[config.mk]
export PLATFORM = asap7
export DESIGN_NAME = instruction_fetch
export DESIGN_NICKNAME = d
export VERILOG_FILES = /design/src/rtl/hermes_fetch_pkg.sv /design/src/rtl/fetch_fifo.sv /design/src/rtl/instruction_fetch.sv
export SDC_FILE = /design/constraint.sdc
export NUM_CORES = 1
export LEC_CHECK = 0
export ABC_CLOCK_PERIOD_IN_PS = 430
export BUFFER_PORTS_ARGS = -buffer_cell BUFx2_ASAP7_75t_R
export CAP_MARGIN = 20
export CORE_MARGIN = 1.5
export CORE_UTILIZATION = 25
export CORNER = TC
export CTS_BUF_LIST = BUFx4_ASAP7_75t_R BUFx8_ASAP7_75t_R
export CTS_CLUSTER_SIZE = 10
export DETAILED_ROUTE_END_ITERATION = 10
export SYNTH_ARGS = -nofsm -noshare
export SYNTH_HDL_FRONTEND = slang
export SYNTH_SLANG_ARGS = --single-unit
[constraint.sdc]
# times in ps, capacitances in fF
create_clock -name clk -period 430 [get_ports clk]
set_input_delay 64.5 -clock clk [delete_from_list [all_inputs] [get_ports clk]]
set_output_delay 64.5 -clock clk [all_outputs]
set_load 0.5 [all_outputs]
[src/rtl/hermes_fetch_pkg.sv]
// rtl/hermes_fetch_pkg.sv - shared types and constants for the instruction fetch block
package hermes_fetch_pkg;

  typedef logic [63:0] word_t;

  localparam int unsigned INSTR_BYTES = 8;

  typedef enum logic [2:0] {
    IDLE,
    REQUEST,
    WAIT,
    DELIVER,
    DONE
  } fetch_state_t;

  typedef struct packed {
    word_t pc;
    word_t instr;
  } fetch_entry_t;

  // Force an address onto an instruction boundary
  function automatic word_t align_pc(input word_t addr);
    return addr & ~word_t'(INSTR_BYTES - 1);
  endfunction

endpackage

[src/rtl/fetch_fifo.sv]
// rtl/fetch_fifo.sv - two-entry {pc, instr} prefetch buffer with synchronous flush
module fetch_fifo
  import hermes_fetch_pkg::*;
(
  input  logic         clk,
  input  logic         i_reset_n,
  input  logic         i_flush,
  input  logic         i_push,
  input  fetch_entry_t i_push_data,
  input  logic         i_pop,
  output fetch_entry_t o_head,
  output logic         o_full,
  output logic         o_empty
);

  fetch_entry_t r_mem [2];
  logic         r_rd_ptr;
  logic         r_wr_ptr;
  logic [1:0]   r_count;
  logic         w_push_ok;
  logic         w_pop_ok;

  assign o_full    = (r_count == 2'd2);
  assign o_empty   = (r_count == 2'd0);
  assign w_push_ok = i_push & ~o_full;
  assign w_pop_ok  = i_pop & ~o_empty;
  assign o_head    = r_mem[r_rd_ptr];

  // Storage array; validity is tracked by r_count, so no reset is needed here
  always_ff @(posedge clk) begin
    if (w_push_ok) r_mem[r_wr_ptr] <= i_push_data;
  end

  // Pointers and occupancy; a flush empties the buffer in one cycle
  always_ff @(posedge clk or negedge i_reset_n) begin
    if (!i_reset_n) begin
      r_rd_ptr <= 1'b0;
      r_wr_ptr <= 1'b0;
      r_count  <= 2'd0;
    end else if (i_flush) begin
      r_rd_ptr <= 1'b0;
      r_wr_ptr <= 1'b0;
      r_count  <= 2'd0;
    end else begin
      if (w_push_ok) r_wr_ptr <= ~r_wr_ptr;
      if (w_pop_ok)  r_rd_ptr <= ~r_rd_ptr;
      case ({w_push_ok, w_pop_ok})
        2'b10:   r_count <= r_count + 2'd1;
        2'b01:   r_count <= r_count - 2'd1;
        default: r_count <= r_count;
      endcase
    end
  end

endmodule

[src/rtl/instruction_fetch.sv]
// rtl/instruction_fetch.sv - fetch FSM; PREFETCH_BUF_EN swaps the deliver register for a 2-entry FIFO
module instruction_fetch
  import hermes_fetch_pkg::*;
#(
  parameter logic [63:0] RESET_PC        = 64'h0,
  parameter int          NumInstructions = 5
) (
  input  logic        clk,
  input  logic        reset,
  input  logic        start,
  output logic [63:0] instructionAddress,
  output logic        read_request,
  input  logic [63:0] instruction_in,
  input  logic        readReady,
  input  logic        branch_taken,
  input  logic [63:0] branch_target,
  input  logic        stall,
  output logic        fetch_valid,
  output logic [63:0] fetch_instruction,
  output logic [63:0] fetch_pc,
  output logic        done
);

  fetch_state_t r_state;
  fetch_state_t w_state_next;
  word_t        r_pc;
  word_t        w_pc_inc;
  logic         w_last;
  logic         w_redirect;

  assign w_pc_inc   = r_pc + word_t'(INSTR_BYTES);
  assign w_last     = (w_pc_inc >> 3) >= word_t'(NumInstructions);
  assign w_redirect = branch_taken && (r_state != IDLE);

`ifdef PREFETCH_BUF_EN
  fetch_entry_t w_head;
  logic         w_full;
  logic         w_empty;
  logic         w_push;
  logic         w_pop;

  assign w_push = (r_state == WAIT) && readReady && !branch_taken;
  assign w_pop  = !w_empty && !stall && !branch_taken;

  fetch_fifo u_fetch_fifo (
    .clk         (clk),
    .i_reset_n   (reset),
    .i_flush     (w_redirect),
    .i_push      (w_push),
    .i_push_data ('{pc: r_pc, instr: instruction_in}),
    .i_pop       (w_pop),
    .o_head      (w_head),
    .o_full      (w_full),
    .o_empty     (w_empty)
  );
`else
  word_t r_cap_pc;
  word_t r_cap_instr;
`endif

  // State register
  always_ff @(posedge clk or negedge reset) begin
    if (!reset) r_state <= IDLE;
    else        r_state <= w_state_next;
  end

  // Next state and state-decoded outputs; a redirect overrides every other transition
  always_comb begin
    w_state_next       = r_state;
    read_request       = 1'b0;
    instructionAddress = '0;
    fetch_valid        = 1'b0;
    fetch_instruction  = '0;
    fetch_pc           = '0;
    done               = 1'b0;
    case (r_state)
      IDLE: begin
        if (start) w_state_next = REQUEST;
      end
      REQUEST: begin
`ifdef PREFETCH_BUF_EN
        if (!w_full) begin
          read_request       = 1'b1;
          instructionAddress = r_pc;
          w_state_next       = WAIT;
        end
`else
        read_request       = 1'b1;
        instructionAddress = r_pc;
        w_state_next       = WAIT;
`endif
      end
      WAIT: begin
        read_request       = 1'b1;
        instructionAddress = r_pc;
`ifdef PREFETCH_BUF_EN
        if (readReady) w_state_next = w_last ? DONE : REQUEST;
`else
        if (readReady) w_state_next = DELIVER;
`endif
      end
      DELIVER: begin
`ifdef PREFETCH_BUF_EN
        w_state_next = REQUEST;
`else
        fetch_valid       = 1'b1;
        fetch_instruction = r_cap_instr;
        fetch_pc          = r_cap_pc;
        if (!stall) w_state_next = w_last ? DONE : REQUEST;
`endif
      end
      DONE: begin
`ifdef PREFETCH_BUF_EN
        done = w_empty;
`else
        done = 1'b1;
`endif
      end
      default: w_state_next = IDLE;
    endcase
`ifdef PREFETCH_BUF_EN
    fetch_valid       = !w_empty;
    fetch_instruction = w_empty ? '0 : w_head.instr;
    fetch_pc          = w_empty ? '0 : w_head.pc;
`endif
    if (w_redirect) w_state_next = REQUEST;
  end

  // PC and captured word; a redirect discards whatever was captured
  always_ff @(posedge clk or negedge reset) begin
    if (!reset) begin
      r_pc <= RESET_PC;
`ifndef PREFETCH_BUF_EN
      r_cap_pc    <= '0;
      r_cap_instr <= '0;
`endif
    end else if (r_state == IDLE) begin
      if (start) r_pc <= RESET_PC;
    end else if (branch_taken) begin
      r_pc <= align_pc(branch_target);
`ifndef PREFETCH_BUF_EN
      r_cap_pc    <= '0;
      r_cap_instr <= '0;
`endif
    end else begin
`ifdef PREFETCH_BUF_EN
      if (r_state == WAIT && readReady) r_pc <= w_pc_inc;
`else
      if (r_state == WAIT && readReady) begin
        r_cap_pc    <= r_pc;
        r_cap_instr <= instruction_in;
      end
      if (r_state == DELIVER && !stall) r_pc <= w_pc_inc;
`endif
    end
  end

endmodule

# After elaboration in Yosys (flattened, before gate mapping)
# Index checks and enable logic that the tools add are counted.
dict set report totals {
  reg_bits 195
  in_bits 134
  output_inout_bits 195
  wordCells 48
}
dict set report classes {
  addsub 1
  magnitude_cmp 1
  eq_ne 9
  n_mux 20
  bitwise_logic 1
  n_reduce_logical 12
}
# operator n
set op_table {}
lappend op_table {{2-to-1 mux 64 bit} 11}
lappend op_table {{adder 64 x 4 -> 64 bit, second input constant} 1}
lappend op_table {{greater-or-equal comparator 61 x 3 -> 1 bit, second input constant} 1}
lappend op_table {{2-to-1 mux 3 bit} 5}
lappend op_table {{one-hot mux 3 bit (5 select lines)} 1}
lappend op_table {{inequality test 3 bit, second input constant} 3}
lappend op_table {{equality test 3 x 2 -> 1 bit, second input constant} 2}
lappend op_table {{nonzero test 3 bit} 2}
lappend op_table {{inequality test 2 bit, second input constant} 2}
lappend op_table {{AND reduction 2 bit} 2}
lappend op_table {{AND reduction 4 bit} 1}
lappend op_table {{equality test 3 x 1 -> 1 bit, second input constant} 1}
lappend op_table {{equality test 3 bit, second input constant} 1}
lappend op_table {{logical AND 1 bit} 3}
lappend op_table {{zero test 3 bit} 1}
lappend op_table {{2-to-1 mux 1 bit} 3}
lappend op_table {{nonzero test 2 bit} 1}
lappend op_table {{OR reduction 2 bit} 1}
lappend op_table {{zero test 1 bit} 1}
lappend op_table {{NOT 1 bit} 1}

# Longest topological paths before layout
dict set report logic_depth {
  depth_word 6
  depth_mapped 12
  depth_no_buf 9
}

# Worst setup path after synthesis
# Ideal clock, no wire load.
dict set report synth_timing {
  path_kind {reg2reg}
  start {register r_pc[4]}
  end {register r_state[0]}
  setup_ps 19.6
  t_arrival_ps 479.8
  slack_ps -69.4
  stages_incl_launch_ff 13
  path_cell_list {DFFASRHQNx1 > OR5x1 > BUFx3 > OR4x1 > BUFx3 > OR4x1 > OR4x1 > BUFx6f > OR3x1 > XNOR2x2 > AND4x1 > AND4x1 > OA211x2}
}
dict set report synth_between {
  elab_chain_len 6
}
# element line_no
set synth_lines {}
lappend synth_lines {{start: declaration} instruction_fetch.sv:26} ;# word_t r_pc;
lappend synth_lines {{start signal: assignment} instruction_fetch.sv:140} ;# r_pc <= align_pc(branch_target);
lappend synth_lines {{start signal: assignment} instruction_fetch.sv:153} ;# if (r_state == DELIVER && !stall) r_pc <= w_pc_inc;
lappend synth_lines {{adder 64 x 4 -> 64 bit} instruction_fetch.sv:31} ;# assign w_pc_inc = r_pc + word_t'(INSTR_BYTES);
lappend synth_lines {{greater-or-equal comparator 61 x 3 -> 1 bit} instruction_fetch.sv:32} ;# assign w_last = (w_pc_inc >> 3) >= word_t'(NumInstructions);
lappend synth_lines {{2-to-1 mux 3 bit (2 in a row)} instruction_fetch.sv:109} ;# if (!stall) w_state_next = w_last ? DONE : REQUEST;
lappend synth_lines {{one-hot mux 3 bit (5 select lines)} instruction_fetch.sv:76} ;# case (r_state)
lappend synth_lines {{2-to-1 mux 3 bit} instruction_fetch.sv:126} ;# if (w_redirect) w_state_next = REQUEST;
lappend synth_lines {{end signal: assignment} instruction_fetch.sv:64} ;# else r_state <= w_state_next;
lappend synth_lines {{end: declaration} instruction_fetch.sv:24} ;# fetch_state_t r_state;
# Every way passes these cells. The select of a mux whose other input is x is not followed.
# A chain may end at the register's enable or synchronous reset.

# Worst setup path after layout
dict set report layout_timing {
  start {register r_pc[9]}
  end {register r_state[0]}
}
# Same word-level chain as after synthesis.

==> summary.md <==
| Metric | Value |
|---|---|
| H-tree levels | `4` |
| Post-route ant nets | `0` |
| Status | `complete, but fails checks` |
| Initial core utilization | `25.26%` |
| R2R setup slack | `-38 ps` |
| Clock Skew | `12.25 ps` |
| Failing checks | `negative setup slack` |
| CTS tree | `done` |
| TritonCTS Buffers | `17` |
| Post-synth ARST share | `100.0%` |
| DR vias | `14,740` |
| Vias in the first global route | `12,960` |
| Final Max Tran Viols | `0` |
| IO Pins | `329` |
| Yosys top cell area share | `43.06%` |
| CTS clock-pin slew for the worst setup and hold paths | `22 ps` |
| Die Ht | `28.87 um` |
| Worst Hold Launch | `instruction_in[43]` |
| Area Overhead vs Synth | `31.50%` |
| Final setup fails | `2` |
| Hold Path Class | `input port to flop` |
| Top Usage Layer GRT | `M2` |
| Leak | `0.1623 uW` |
| R2r startpoint | `r_pc[9]` |
| RSZ-0062 raised after global routing | `true` |
| Final worst slack | `-38.31 ps` |
| Library cells used by synthesis | `30` |
| Warnings, synthesis | `1` |
| Synth Flop Type | `DFFASRHQNx1` |
| Hold Vio Cnt, Final | `0` |
| VDD IR-drop max | `0.003868 V` |
| Seq cells post-synth | `190` |
| GR Util M2 | `18.80%` |
| Routed M2 length | `2.200 mm` |
| Core ar. | `662.1 um2` |
| Synthesized area | `167.3 um2` |
| M4 Track Usage GR | `4.081%` |
| Detailed Routing Iterations Pass 1 | `4` |
| RePlAce Congestion | `0.5768` |
| Drt first-iter violations | `384` |
| WS Path Type | `flop to flop` |
| Largest net degree at the start of global routing | `75` |
| CTS root buf | `BUFx8` |
| Clock sinks | `190` |
| N_diodes | `0` |
| Fmax achieved | `2.135 GHz` |
| Max-cap violations | `0` |
| Crit. End Element | `flop` |
| Fin crit share | `108.9%` |
| Register-to-Register Path Depth | `11` |
| Post-Synthesis Cells | `1,192` |
| WL M4 | `782 um` |
| Worst setup SP type | `flop` |
| PwrDens | `10,790 nW/um2` |
| Sequential share of the synthesized area | `43.06%` |
| Syn Area/Cell | `0.1403 um2` |
| WL final | `5.769 mm` |
| Die width | `28.87 um` |
| Worst-margin pin slew | `285.5 ps` |
| Final Util | `33.22%` |
| Worst relative slew slack | `10.79%` |
| Via/cell ratio | `7.234` |
| Share of cells above drive strength 1 | `36.74%` |
| Port Buffers | `322` |
| DP HPWL | `4.446 mm` |
| GR Layer Usage M3 | `15.03%` |
| Grt ovf | `0` |
| Synth top cells by count | `DFFASRHQNx1 (190), NOR2x1 (178), BUFx2 (128), INVx1 (106), OAI22x1 (95)` |
| Drt drc | `0` |
| Die Area | `833.2 um2` |
| Synth area leader | `DFFASRHQNx1` |
| All-Layer GR Usage | `8.110%` |
| Hold WS | `8.362 ps` |
| WL/cell | `2.832 um` |
| Global-route wire length before repair | `8.285 mm` |
| Worst hold stages | `2` |
| Worst-skew pair later-pin latency | `77 ps` |
| Max Root-Sink Buffers | `2` |
| Fillers | `3,184` |
| Final Critical Period | `468.3 ps` |
| Worst Path Arrival | `519 ps` |
| Critical Path Start | `r_pc[9]` |
| M3 WL post-DR | `2.554 mm` |
| Critical Path RT | `481 ps` |
| Count leader, synth | `DFFASRHQNx1` |
| # rows | `95` |
| Fin nets | `1,920` |
| CP Max Fanout | `4` |
| Ranking of synthesized cells by area | `DFFASRHQNx1 (43%), NOR2x1 (9.3%), OAI22x1 (8.3%), BUFx2 (5.6%), AO32x1 (5.0%)` |
where the power goes:
part / switching (uW) / total (uW) / internal [uW]
combinational: 786 / 1370 / 585
clock: 220 / 375 / 155
sequential: 96.4 / 628 / 532
cells in the final DEF, fill, tap and decap left out, types with 3 or more instances in the layout:
cell	Yosys	layout
AND2x2	11	11
NOR2x1	178	178
NOR3x1	9	8
OR2x2	22	22
OR5x1	9	9
TIEHIx1	1	190
XOR2x2	5	5
OR3x1	39	39
CKINVDCx5p33	0	4
OA211x2	6	6
NAND2x1	35	35
INVx1	106	106
AO21x1	52	51
AOI21x1	10	10
AOI22x1	3	3
AND3x1	50	50
OA21x2	45	45
AO32x1	72	72
INVx5	0	3
OAI21x1	21	21
BUFx6f	1	7
OR4x1	42	41
AND4x1	5	5
AO22x1	26	26
XNOR2x2	16	16
DFFASRHQNx1	190	190
BUFx3	7	180
AND5x1	6	5
BUFx2	128	329
TIELOx1	1	3
OAI22x1	95	95
BUFx8	0	17
cells by family after synthesis:
family                 count (synthesis)  share of synthesized area (%)
AO/OA/AOI/OAI                        331                          23.77
XOR/XNOR                              21                          2.014
other                                  2                        0.05230
buffers and inverters                242                          8.804
AND/OR/NAND/NOR                      406                          22.30
flip-flops                           190                          43.06
worst max-delay path: stages (launching register included):
cell         delay (ps)
DFFASRHQNx1          73
BUFx3                28
OR4x1                47
OR2x2                33
OR4x1                45
BUFx3                30
NOR3x2               16
OA211x2              29
AND5x2               41
AND4x1               30
AND4x1               37
OA211x2              30
state kept, by name, indices dropped and copies added, names as in the netlist:
register,count
r_cap_pc,62
r_state,3
r_pc,61
r_cap_instr,64
cell type report:
type | count | area, um2 | share of cell area, %
clock inverters | 15 | 2.581 | 1.173
clock buffers | 17 | 2.974 | 1.352
multi-input cells | 758 | 80.76 | 36.72
well taps | 238 | 6.940 | 3.155
inverters | 106 | 4.636 | 2.108
flip-flops and latches | 190 | 72.03 | 32.75
repair buffers | 520 | 41.60 | 18.91
tie cells | 193 | 8.442 | 3.838
through the flow:
step	setup TNS [ps]	worst slack [ps]	cell area [um2]	std cells	total power, uW
after floorplan	-124.1	-66.10	175.6	1383	1541
after global placement	-40.42	-35.14	212.1	1985	1982
after detailed placement	-48.22	-39.29	212.1	1985	1987
after CTS	-40.01	-34.40	218.8	2026	2377
after global routing	-86.65	-47.38	220.0	2037	2471
final	-66.57	-38.31	220.0	2037	2374
metal layers:
metal | vias up | share of wire (%)
M4 | 196 | 14
M5 | 4 | 3.9
M7 | - | 0
M3 | 1194 | 44
M1 | 5181 | -
M2 | 8160 | 38
M6 | 0 | 0.10
what timing repair did:
item                                    CTS  global route
setup buffers                             8             3
gates resized for setup                   6             7
hold endpoints to repair                 18            25
hold buffers                              1             8
endpoints found under the setup margin   22            43
pin swaps                                15             1
worst paths after layout:
| check | to |
|---|---|
| worst max-delay path | r_state[0] |
| worst min register to register | r_cap_pc[43] |
| worst max register to register | r_state[0] |
| min in group asynchronous | r_cap_instr[43] |
| worst min-delay path | r_cap_instr[43] |
| max in group asynchronous | r_pc[35] |
No activity file was read; power rests on OpenSTA's default activity.
